[src/rtl/pcint_group_ctrl.sv]
// Pin-change interrupt group: pad synchroniser, masked edge detect, PCIFn flag and PCMSKn register.
// Optional macro PCINT_WAKE_EN adds a combinational pad-to-wake path that works with cp2 stopped.
module pcint_group_ctrl #(
  parameter int              WIDTH         = 4,
  parameter logic [7:0]      PCMSK_ADDRESS = 8'h73,
  parameter logic [5:0]      PCIFR_ADDRESS = 6'h1B,
  parameter int              PCIF_BIT      = 3
) (
  input  logic             cp2,
  input  logic             ireset,
  input  logic [5:0]       IO_Addr,
  input  logic             iore,
  input  logic             iowe,
  input  logic [7:0]       ramadr,
  input  logic             ramre,
  input  logic             ramwe,
  input  logic [7:0]       dbus_in,
  output logic [7:0]       dbus_out,
  output logic             out_en,
  input  logic [WIDTH-1:0] pin_i,
  input  logic             pcie_i,
  input  logic             SLEEP,
  input  logic             irqack,
  output logic [WIDTH-1:0] pcmsk_o,
  output logic             irq_o,
  output logic             wake_o
);

  logic [WIDTH-1:0] sync1_q, sync1_d;
  logic [WIDTH-1:0] sync2_q, sync2_d;
  logic [WIDTH-1:0] prev_q, prev_d;
  logic [WIDTH-1:0] pcmsk_q, pcmsk_d;
  logic             pcif_q, pcif_d;

  logic [WIDTH-1:0] edge_vec;
  logic             chg;
  logic             pcifr_sel;
  logic             pcmsk_sel;
  logic             pcifr_w1c;
  logic [7:0]       unused_dbus;

  assign unused_dbus = dbus_in;

  genvar gi;
  generate
    for (gi = 0; gi < WIDTH; gi++) begin : g_edge
      assign edge_vec[gi] = (sync2_q[gi] ^ prev_q[gi]) & pcmsk_q[gi];
    end
  endgenerate

  assign chg       = (|edge_vec) & pcie_i;
  assign pcifr_sel = (IO_Addr == PCIFR_ADDRESS);
  assign pcmsk_sel = (ramadr == PCMSK_ADDRESS);
  assign pcifr_w1c = iowe & pcifr_sel & dbus_in[PCIF_BIT];

  always_comb begin
    sync1_d = pin_i;
    sync2_d = sync1_q;
    prev_d  = sync2_q;
    pcmsk_d = pcmsk_q;
    pcif_d  = pcif_q;
    if (ramwe && pcmsk_sel) begin
      pcmsk_d = dbus_in[WIDTH-1:0];
    end
    if (pcifr_w1c || irqack) begin
      pcif_d = 1'b0;
    end
    // A detected edge overrides any clear in the same cycle so no edge is lost.
    if (chg) begin
      pcif_d = 1'b1;
    end
  end

  always_ff @(posedge cp2 or negedge ireset) begin
    if (!ireset) begin
      sync1_q <= '0;
      sync2_q <= '0;
      prev_q  <= '0;
      pcmsk_q <= '0;
      pcif_q  <= 1'b0;
    end else begin
      sync1_q <= sync1_d;
      sync2_q <= sync2_d;
      prev_q  <= prev_d;
      pcmsk_q <= pcmsk_d;
      pcif_q  <= pcif_d;
    end
  end

  // Only our own PCIFn bit is driven; the bus ORs in the other groups.
  always_comb begin
    dbus_out = 8'h00;
    out_en   = 1'b0;
    if (iore && pcifr_sel) begin
      out_en             = 1'b1;
      dbus_out[PCIF_BIT] = pcif_q;
    end
    if (ramre && pcmsk_sel) begin
      out_en   = 1'b1;
      dbus_out = dbus_out | 8'(pcmsk_q);
    end
  end

  assign pcmsk_o = pcmsk_q;
  assign irq_o   = pcif_q & pcie_i;

`ifdef PCINT_WAKE_EN
  assign wake_o = SLEEP & pcie_i & (|((pin_i ^ prev_q) & pcmsk_q));
`else
  logic unused_sleep;
  assign unused_sleep = SLEEP;
  assign wake_o       = 1'b0;
`endif

endmodule

[config.mk]
export PLATFORM = ihp-sg13g2
export DESIGN_NAME = pcint_group_ctrl
export DESIGN_NICKNAME = d
export VERILOG_FILES = /design/src/rtl/pcint_group_ctrl.sv
export SDC_FILE = /design/constraint.sdc
export NUM_CORES = 1
export LEC_CHECK = 0
export BUFFER_PORTS_ARGS = -buffer_cell sg13g2_buf_4
export CAP_MARGIN = 10
export CELL_PAD_IN_SITES_DETAIL_PLACEMENT = 2
export CELL_PAD_IN_SITES_GLOBAL_PLACEMENT = 2
export CORE_MARGIN = 17
export CORE_UTILIZATION = 23
export CTS_CLUSTER_SIZE = 6
export DETAILED_ROUTE_END_ITERATION = 6
export PLACE_DENSITY_LB_ADDON = 0.1
export SLEW_MARGIN = 20
export SYNTH_ARGS = -nofsm -noshare
export SYNTH_HDL_FRONTEND = slang
export SYNTH_SLANG_ARGS = --single-unit
[constraint.sdc]
create_clock -name cp2 -period 0.8 [get_ports cp2]
set_input_delay 0 -clock cp2 [delete_from_list [all_inputs] [get_ports cp2]]
set_output_delay 0 -clock cp2 [all_outputs]
set_load 0.01 [all_outputs]
==> results, run 1 <==
- The class of the most critical setup path is in2out.
- The total I/O pin count is 50.
- After legalization and detailed placement, the total HPWL measured 2540 um.
- The cell count along the critical path is 7.
- In the synthesized netlist the dominant register cell turns out to be dfrbpq_1.
- For this run, the number of Yosys warnings is 1.
- The post-detailed-route via-to-cell ratio is 4.66.
- The count of final hold-check violations is 0.
- Compared with the post-synthesis result, the final layout area differs by 64.7%.
- Timing would allow up to 1340 MHz.
- The cell taking the most area after synthesis is dfrbpq_1.
- The core region is 4960 sq um.
- Setup violations remaining at the end of the flow were counted as 0.
- The number of antenna diodes in the final layout is 0.
- The count of cell types in the netlist is 21.
- The max-slew violation total from the final report is 0.
- The die height is 108 um.
- Of all nets on the critical path, the largest fanout is 5.
- The tightest min-delay check is of the in2reg type.
- Cells with a size suffix above 1 make up 43.8% of the layout.
- The utilization of the core after routing is 41.4%.
- The peak supply drop is 7800 uV.
- After synthesis the cells add up to 1250 sq um.
- The clock net in this run drives a total of 17 sinks.
- The filler-free cell count of the finished design is 112.
- The register clock-pin slew on the reported worst setup and hold paths is 40 ps.
- Across the whole layout, storage elements account for 833 sq um.
- Clock tree synthesis inserted a total of 5 buffers.
- The reported leakage power is 195 nW.
- After synthesis, the largest area contributor takes up 66.7% of total cell area.
- The critical path starts at ramadr[5].
- The setup skew after layout is 2.56 ps.
- The critical path goes through buf_8, nand4_1, nor4_2, buf_2, nand2_2, o21ai_1, buf_4.
- The DRC violation total after the first TritonRoute iteration is 5.
- Counting tap cells, the placed design contains a total of 96 instances.
- The worst-case reg-to-reg path depth is 4.
- The largest incremental delay on the critical path is 170 ps.
- The category of the worst setup path launch point is a primary input.
- The transition time at the pin with the least slew margin is 217 ps.
- The latest clock arrival within the worst-skew pair is 180 ps.
- In this run the critical register-to-register path is captured at pcif_q.
- The critical path capture point is dbus_out[3].
- STA classifies the critical path endpoint as an output port.
- Counting flops and latches in the post-synthesis netlist gives 17.
- The port buffer count is 39.
- The number of buffers and inverters on the critical path is 3.
- The floorplan has 18 rows.
- The horizontal extent of the die is 108 um.
- Headroom to the max-slew limit came out at 91.3%.
- TritonCTS built the clock tree.
- The floorplan step defined a die boundary enclosing 11600 sq um.
- In this run the power density over the cells is 874 nW/um^2.
- After the last flow step, the layout net total stands at 146.
- The data required time at the worst endpoint is 800 ps.
- Across the run, the number of max-cap violations was 0.
- The remaining routing DRC violations is 0.
- The slowest library cell on the worst path is nand4_1.
- Of the synthesized area, sequential elements account for 66.7%.
- The initial cell density of the core is 25.1%.
- At the end of routability-driven placement, the weighted congestion stood at 0.469.
- In the post-synthesis netlist, the biggest area contributors are dfrbpq_1 (67%), mux2_1 (5.8%), xor2_1 (4.7%).
- For this block, the routed nets add up to 3030 um of wire.
- The mean post-synth cell area is 22.3 sq um.
- CTS built an H-tree with a depth of 2.
- Summing all multi-input logic gate instances after layout gives 359 sq um.
- The maximum clock insertion buffer count is 2.
- For flop-to-flop paths, the worst setup slack is 110 ps.
- The final period demand of the worst path is 746 ps.
- The cell with the most instances after synthesis is dfrbpq_1.
- The family of cells with the greatest summed delay on the critical path is simple AND/OR/NAND/NOR gates.
- Across the placement rows, the number of tap cells is 0.
- The final worst-path cycle share is 93.3%.
- The number of antenna violations at the first check in global routing is 0.
- After synthesis, the most frequently instantiated cells are dfrbpq_1 (17), buf_1 (5), mux2_1 (4), xor2_1 (4).
- After filler insertion, the fill cell instance count of the layout stands at 323.
- The max-fanout violation count is 0.
- Detailed routing inserted a total of 522 vias.
- After technology mapping, the gate count stands at 56.
- The via count of the first global-routing pass is 603.
- The root cell of the clock tree is buf_4.
- In this run the remaining antenna-violating nets after routing total 0.
- The remaining global-route overflow is 0.
- The startpoint identified for the worst register-to-register timing path is prev_d[0].
- The first-pass GRT wire length is 4460 um.
- The largest net degree at the start of global routing is 9.
- The average wire per standard cell is 27.0 um.
- Across every metal layer, demand over resource in global routing totals 3.82%.
- The run finished with clean final reports.
- The arrival time of the worst setup path is 750 ps.
- The first detailed-routing pass took 2 iterations.
- For the final routed database, the setup TNS stands at 0 ps.
[kinds of logic (layout without fill, tap and decap cells)]
family / Yosys count / in the layout / share of synthesized area (%)
muxes: 4 / 4 / 5.81
AOI/OAI and AO/OA: 5 / 5 / 4.21
other: 1 / 5 / 0.581
and+or+nand+nor: 17 / 17 / 13.8
DFF: 17 / 17 / 66.7
buffers and inverters: 8 / 60 / 4.22
xor gates and xnor gates: 4 / 4 / 4.65
[registers in the layout (all words and copies together) (netlist names)]
register and cells:
prev_q 4, sync1_q 4, pcmsk_o 4, pcif_q 1, prev_d 4
[how the worst min path moves through the flow]
| stage | cells past startpoint | start | slack, ps | end |
|---|---|---|---|---|
| after floorplan | 0 | pin_i[0] | 30 | sync1_q[0] |
| after CTS | 2 | dbus_in[2] | 3 | pcmsk_o[2] |
| after global routing | 2 | dbus_in[2] | 2 | pcmsk_o[2] |
| after detailed placement | 1 | pin_i[0] | 90 | sync1_q[0] |
| final | 2 | dbus_in[2] | 10 | pcmsk_o[2] |
| after global placement | 1 | pin_i[3] | 90 | sync1_q[3] |
[area by class of cell]
cell class,instances,share of cell area [%]
Timing Repair Buffer,49,35.1
Clock inverter,3,0.794
Inverter,3,0.794
Tie cell,5,1.77
Multi-Input combinational cell,30,17.5
Sequential cell,17,40.5
Clock buffer,5,3.53
[placed cells by master, fill, tap and decap left out, types with 3 or more instances in the layout]
cell type,synthesis,final
and2_1,3,3
buf_1,5,3
buf_4,0,41
buf_8,0,3
dfrbpq_1,17,17
dlygate4sd3_1,0,6
inv_1,3,6
mux2_1,4,4
tielo,1,5
xor2_1,4,4
[worst reg2reg max path, stage by stage (launching register included)]
cell and delay (ps):
dfrbpq_1 190, xor2_1 100, a22oi_1 100, a21oi_1 80, a21o_1 110
[metrics by stage]
stage	power (mW)	area [sq um]	hold WS, ps	setup slack (ps)
6_report	1.80	2060	10.9	53.7
3_3_place_gp	1.34	1820	91.8	34.2
4_1_cts	1.81	1990	3.33	10.4
2_1_floorplan	1.24	1280	32.2	168
5_1_grt	1.87	2060	1.65	-9.80
3_5_place_dp	1.35	1820	92.1	14.9
[layer usage]
metal | wire, um | global-route usage [%] | up-vias
Metal1 | - | - | 302
Metal2 | 1860 | 10.3 | 220
Metal3 | 1170 | 5.56 | 0
Metal4 | 0 | 0 | 0
Metal5 | 0 | 0 | -
[what timing repair did]
action / 4_1_cts / 5_1_grt
setup endpoints to repair: 0 / 5
endpoints found under the hold margin: 5 / 1
resized for setup: 0 / 4
hold buffers: 5 / 1
setup buffers: 0 / 2
[power by group]
part | internal [mW] | switching, mW
Combinational | 0.120 | 0.0523
Clock | 0.240 | 0.193
Sequential | 1.18 | 0.0146
No activity file was read; power rests on OpenSTA's default activity.
==> run 2, diff against run 1 <==
Settings changed: ABC_AREA from default to 1, CORE_UTILIZATION 23 to 27.
Clock period 0.8 ns to 0.87 ns, I/O delays scaled along.
==> run 2 against run 1 <==
  * The flow now finishes with violations (negative hold slack)
  * Cell count increased by 25%
  * Cell area increased by 4.1%
  * Combinational power decreased by 6%
  * Clock power decreased by 9.0%
  * Die area decreased by 5.9%
  * Wire length increased by 5.4%
  * Synthesized area increased by 7.4%
==> results, run 2 <==
- At the worst endpoint, the arrival time is 740 ps.
- Detailed routing inserted a total of 645 vias.
- From synthesis to final layout, the design area changed by 59.7%.
- The worst setup path is launched from a flip-flop.
- The congestion estimate from routability-driven global placement came to 0.473.
- The post-detailed-route via-to-cell ratio is 4.61.
- The clock reaches the later pin of the worst-skew pair after 180 ps.
- The largest net degree at the start of global routing is 9.
- The endpoint identified for the worst register-to-register timing path is pcif_q.
- The worst pin sits at a relative slew slack of 90.8%.
- The top cell types in the final layout, fill and taps aside, are buf_4 (44), nand2_1 (29), dfrbpq_1 (17).
- The slack of the worst reg-to-reg path is 190 ps.
- Summed over all layers, the global routing overflow is 0.
- Ranked by instance count, the synthesized netlist is headed by nand2_1 (29), dfrbpq_1 (17), nor2_1 (13), buf_1 (5), inv_1 (4).
- The count of cell types in the netlist is 16.
- After synthesis, the cell types taking the most area are dfrbpq_1 (62%), nand2_1 (16%), nor2_1 (7.0%).
- The cell count along the critical path is 7.
- Clock-pin slew was measured on the worst setup and hold paths at 40 ps.
- VDD sags by at most 5160 uV.
- For this run, the share of the core covered by cells in the final layout is 44.9%.
- The start of the worst register-to-register path is prev_d[2].
- The H-tree generated during clock tree synthesis spans 2 levels.
- Of the post-synthesis cell area, the dominant cell type holds 62.1%.
- After synthesis, the largest family of logic cells by area is simple AND/OR/NAND/NOR gates.
- The min-delay analysis places its worst path in the category in2reg.
- The number of setup buffers added after CTS is 0.
- The longest clock path from root to sink contains 2 buffers.
- Tracing the worst setup path back leads to its startpoint at prev_d[2].
- The critical path capture point is pcif_q.
- The final worst-path cycle share is 78.3%.
- The slowest library cell on the worst path is dfrbpq_1.
- For this run, the number of Yosys warnings is 1.
- The tool flagged a number of max-cap violations equal to 0.
- In this run, post-CTS repair resized a total of 0 instances.
- Once the floorplan was initialized, standard cells occupied 28.1% of the core.
- After synthesis, flip-flops and latches occupy 62.1% of the total area.
- The DRC violation total after the first TritonRoute iteration is 9.
- Before antenna repair, the detailed router went through 4 iterations.
- The family of cells with the greatest summed delay on the critical path is simple AND/OR/NAND/NOR gates.
- The checks that failed: negative hold slack.
- The total inserted antenna cells is 0.
- The cell with the most instances after synthesis is nand2_1.
- The signal on the critical path passes through nand2_1, nand2_1, nor2_1, nor2_1, nand2_1, nand2_1, nand2_1.
- The horizontal extent of the die is 104 um.
- Setup repair after global routing left no endpoint under its margin.
- The root cell of the clock tree is buf_4.
- The post-synthesis sequential element count is 17.
- OpenSTA, run right after detailed placement, puts the worst setup slack at 103 ps.
- For this run, the post-layout net count is 174.
- The number of buffers and inverters on the critical path is 0.
- The max-fanout violation count is 0.
- The synthesized netlist devotes 0.677% of its cell area to compound gates.
- The overall routed net length is 3190 um.
- The max-slew violation total from the final report is 0.
- The die covers 10900 sq um.
- Clock skew on the completed layout was measured at 3.53 ps.
- TritonCTS built the clock tree.
- The xor and xnor fraction of the mapped netlist area is 0%.
- The run finished, with violations left.
- The die height is 104 um.
- The worst path in the final design needs a cycle of 681 ps, including I/O delays and setup.
- Summed over all instances, the cell type with the most area after synthesis is dfrbpq_1.
- The mean post-synth cell area is 16.2 sq um.
- Across all hold checks on the routed design, the worst slack comes to -4.87 ps.
- The highest net fanout along the worst path is 3.
- In this design, the critical path's most frequently occurring cell is nand2_1.
- The count of final hold-check violations is 1.
- The first-pass GRT wire length is 5160 um.
- Dividing the detail-routed wire length by the instance count gives 22.8 um.
- The synthesized area is 1340 sq um.
- Global routing used 4.40% of the available tracks across all layers.
- The remaining number of nets flagged by the antenna check after routing is 0.
- The number of tap cells added at floorplan is 0.
- CTS saw 17 sinks.
- The estimated wirelength of the detail-placed design is 2720 um.
- During I/O placement, the number of pins put on the boundary was 50.
- Setup slack on the critical path of the routed design comes to 189 ps.
- The prevailing post-synth register cell is dfrbpq_1.
- Derived from the worst setup path, the maximum achievable clock frequency is 1470 MHz.
- The share of synthesized area spent on multiplexers is 0%.
- After clock tree synthesis, the flow added hold-fix buffers numbering 8.
- Counting the buffers created by CTS gives 5.
- The final setup violation count is 0.
- Of the total synthesized cell area, the portion taken by AND, OR, NAND and NOR gates is 31.0%.
- The number of cells on the worst hold path is 3.
- At the pin with the least slew margin, the transition time is 231 ps.
- The power per cell area is 773 nW/um^2.
- Overall power consumption after layout is estimated at 1.65 mW.
- After routing, the total negative slack on setup checks comes to 0 ps.
- The worst-case reg-to-reg path depth is 7.
- The endpoint class of the critical path is a flip-flop.
- The fraction of final layout cells sized beyond drive strength 1 is 34.3%.
- Row generation in the floorplan step produced 18 rows.
- The leading cell type in the layout, fill and taps excluded is buf_4.
- For this run, the slowest stage of the critical path takes 210 ps.
- The via count of the first global-routing pass was 795.
- The number of antenna violations at the first check in global routing came to 0.
- The floorplan step defined a core boundary enclosing 4770 sq um.
- The reported leakage power is 176 nW.
- The port buffer count is 39.
- The class of the most critical setup path is reg2reg.
- The data required time at the worst endpoint is 930 ps.
- The gate count of the mapped netlist is 83.
- For this run, design rule violations remaining after detail routing come to 0.
run 2: cell types whose count changed after synthesis, sizes merged, moves of 3 or more:
cell   delta
nor2     +11
and2      -3
mux2      -4
inv       +3
nand2    +27
xor2      -4
nor2b     +3
run 2: routing by layer:
metal   GRT usage (%)  wire (um)  vias up  share of wire [%]
Metal5              0          0        -                  0
Metal1              -          -      372                  -
Metal4              0         54        0                1.7
Metal3           5.87       1200        4                 37
Metal2           12.6       1940      269                 61
run 2: worst min-delay path, stage by stage:
cell     delay, ps
buf_4           60
nand2_1         30
nand2_1         40
run 2: how the worst min path moves through the flow:
stage                       to      from
floorplan           sync1_q[0]  pin_i[0]
global placement    sync1_q[1]  pin_i[1]
detailed placement  sync1_q[2]  pin_i[2]
CTS                 sync1_q[2]    ireset
global route        sync1_q[2]    ireset
finish                  pcif_q    pcie_i
run 2: logic make-up (layout without fill, tap and decap cells):
kind of cell / after synthesis / after routing
AOI/OAI and AO/OA: 1 / 1
buffers and inverters: 11 / 64
DFF: 17 / 17
other: 1 / 5
and+or+nand+nor: 53 / 53
run 2: stage by stage:
step	cell area (sq um)	std cells
CTS	2140	140
detailed placement	1920	124
finish	2140	140
global route	2140	140
global placement	1920	124
floorplan	1370	87
run 2: where the power goes:
group	switching, mW	internal [mW]
Sequential	0.0157	1.08
Clock	0.173	0.221
Combinational	0.0525	0.109
run 2: cell type report:
type / count / area (sq um)
Clock buffer: 5 / 72.6
Clock inverter: 3 / 16.3
Fill cell: 324 / 2630
Inverter: 6 / 39.9
Multi-Input combinational cell: 54 / 425
Sequential cell: 17 / 833
Tie cell: 5 / 36.3
Timing Repair Buffer: 50 / 719
==> run 3, diff against run 2 <==
Settings changed: CORE_UTILIZATION 27 to 25.
Clock period 0.87 ns to 0.8 ns, I/O delays scaled along.
==> run 3 against run 2 <==
  * The run now ends clean
  * Combinational power is 12% higher
  * Worst hold slack improved by 32 ps
  * Worst setup slack got worse by 56 ps
  * Clock skew decreased by 1.5 ps
  * Sequential share of layout area is 0.71 points lower
  * Global-route usage shrank 0.19 points
  * Cell area rose by 1.9%
  * Clock-buffer cell count unchanged
  * Die area grew 5.4%
  * First-iteration DRC count down 22%
  * Power increased by 9.7%
  * Sequential power increased by 8%
==> results, run 3 (synthesis results as in run 2) <==
- The full die area is 11500 sq um.
- The worst hold path belongs to the class in2reg.
- The number of buffers inserted during clock tree synthesis is 5.
- The final period demand of the worst path is 667 ps.
- For this design the static power due to leakage is 181 nW.
- The signal on the critical path passes through nand2_1, nor2_1, nor2_1, nand2_1, nand2_1, nand2_1.
- The arrival time of the worst setup path is 740 ps.
- Setup repair after global routing left no endpoint under its margin.
- The initialized floorplan defines 18 standard-cell rows.
- In the routed design, unresolved DRC markers number 0.
- At the end of routability-driven placement, the weighted congestion stood at 0.479.
- TritonCTS built the clock tree.
- The worst-case IR drop observed on VDD is 6230 uV.
- The register clock-pin slew on the reported worst setup and hold paths is 40 ps.
- Leaving out fill and tap cells, the most frequent cell in the layout is buf_4.
- The class of the most critical setup path is reg2reg.
- The remaining number of nets flagged by the antenna check after routing is 0.
- The first TritonRoute pass finished after 2 iterations.
- The category of the worst setup path launch point is a flip-flop.
- The remaining global-route overflow is 0.
- Clock skew on the completed layout was measured at 2.05 ps.
- The flow inserted 0 tap cells.
- Counting the fill cells in the layout gives 342.
- The initial cell density of the core is 27.2%.
- The number of antenna violations at the first check in global routing is 0.
- The top cell types in the final layout, fill and taps aside, are buf_4 (44), nand2_1 (29), dfrbpq_1 (17).
- The die is 107 um tall.
- Setup total negative slack on the finished layout was measured at 0 ps.
- Of the available clock period, the critical path in the final layout requires 83.4%.
- The transition time at the pin with the least slew margin is 191 ps.
- Compared with the post-synthesis result, the final layout area differs by 62.7%.
- The via count of the first global-routing pass was 739.
- Of the cells placed in the final design, the portion with a size suffix greater than 1 is 33.6%.
- The area of the placeable core is 4930 sq um.
- Entering global routing, the biggest net connects 8 pins.
- The post-detailed-route via-to-cell ratio is 4.36.
- Across the run, the number of max-cap violations was 0.
- The data required time at the worst endpoint is 870 ps.
- Measured against its own limit, the worst slew margin works out to 92.4%.
- For this design, the slowest cell found on the critical path is dfrbpq_1.
- For this run, the post-layout net count is 177.
- The endpoint class of the critical path is a flip-flop.
- The DRC violation total after the first TritonRoute iteration is 7.
- Detailed placement finished with a half-perimeter wire length of 2770 um.
- The floorplan step set the die width to 107 um.
- The power per cell area is 832 nW/um^2.
- Summed over all layers, the routed wires come to 3200 um.
- The total inserted antenna cells is 0.
- The post-CTS setup buffer count is 0.
- After detailed routing, the average wire length per cell comes to 22.4 um.
- On the worst path, the slowest cell contributes a delay of 220 ps.
- Along the worst path, the maximum fanout reaches 4.
- The H-tree was split into 2 levels.
- The count of vias placed by the detailed router is 624.
- The count of final hold-check violations was 0.
- The maximum achievable frequency is 1500 MHz.
- The utilization of the core after routing is 44.2%.
- 50 I/O pins were placed.
- Setup violations remaining at the end of the flow were counted as 0.
- The dominant cell type by count on the critical path is nand2_1.
- The max-fanout violation count came to 0.
- The max-slew violation total from the final report came to 0.
- The number of buffers and inverters on the critical path is 0.
- The maximum clock insertion buffer count is 2.
- The final hold slack is 26.8 ps.
- Clock latency on the worst-skew pair, taken at its later pin, is 180 ps.
- Counting every sink on the clock net gives 17.
- The port buffer count is 39.
- The family of cells with the greatest summed delay on the critical path is simple AND/OR/NAND/NOR gates.
- Across every metal layer, demand over resource in global routing totals 4.21%.
- In this run the clock root is driven by a buf_4.
- The run finished with clean final reports.
- The first global-routing pass estimated 4990 um of wire.
- Gates resized during post-CTS repair numbered 0.
==> run 3: cell types whose count changed in the layout (fill, tap and decap cells not counted) <==
cell and delta:
buf_1 +1, dlygate4sd3_1 +2
==> run 3: cell type report <==
cell class	instances	area [sq um]	share of cell area, %
inverters	6	39.9	1.83
repair buffers	53	758	34.8
clock buffers	5	72.6	3.33
clock inverters	3	16.3	0.749
multi-input cells	54	425	19.5
flip-flops and latches	17	833	38.2
tie cells	5	36.3	1.66
==> run 3: path summary, 6_finish.rpt <==
kind	end	cells past startpoint	from	slack, ps
max in group asynchronous	prev_q[0]	3	ireset	170
max	pcif_q	6	pcmsk_o[0]	130
min	pcif_q	4	irqack	30
min reg2reg	prev_d[2]	0	sync1_q[2]	200
min in group asynchronous	sync1_q[0]	2	ireset	380
max reg2reg	pcif_q	6	pcmsk_o[0]	130
==> run 3: layer usage <==
layer / track usage [%] / vias up / wire length [um]
Metal1: - / 380 / -
Metal2: 11.9 / 244 / 1990
Metal3: 5.74 / 0 / 1210
Metal4: 0 / 0 / 0
Metal5: 0 / - / 0
==> run 3: worst min-delay path: stages <==
cell	delay, ps
buf_4	60
nor2b_1	30
nand2_1	40
nand2_1	50
==> run 3: stage by stage <==
stage / instances / cell area (sq um) / total power [mW] / setup slack (ps)
after floorplan: 87 / 1370 / 1.24 / 200
after global placement: 125 / 1930 / 1.35 / 127
after detailed placement: 125 / 1930 / 1.36 / 83.8
after CTS: 142 / 2160 / 1.82 / 107
after global routing: 143 / 2180 / 1.88 / 43.1
final: 143 / 2180 / 1.81 / 133
==> run 3: repair_timing <==
item	CTS	global route
hold buffers	9	1
endpoints found under the setup margin	0	0
endpoints found under the hold margin	9	1
==> run 3: where the power goes <==
group	switching, mW	internal (mW)
Combinational	0.0578	0.123
Sequential	0.0163	1.18
Clock	0.199	0.240
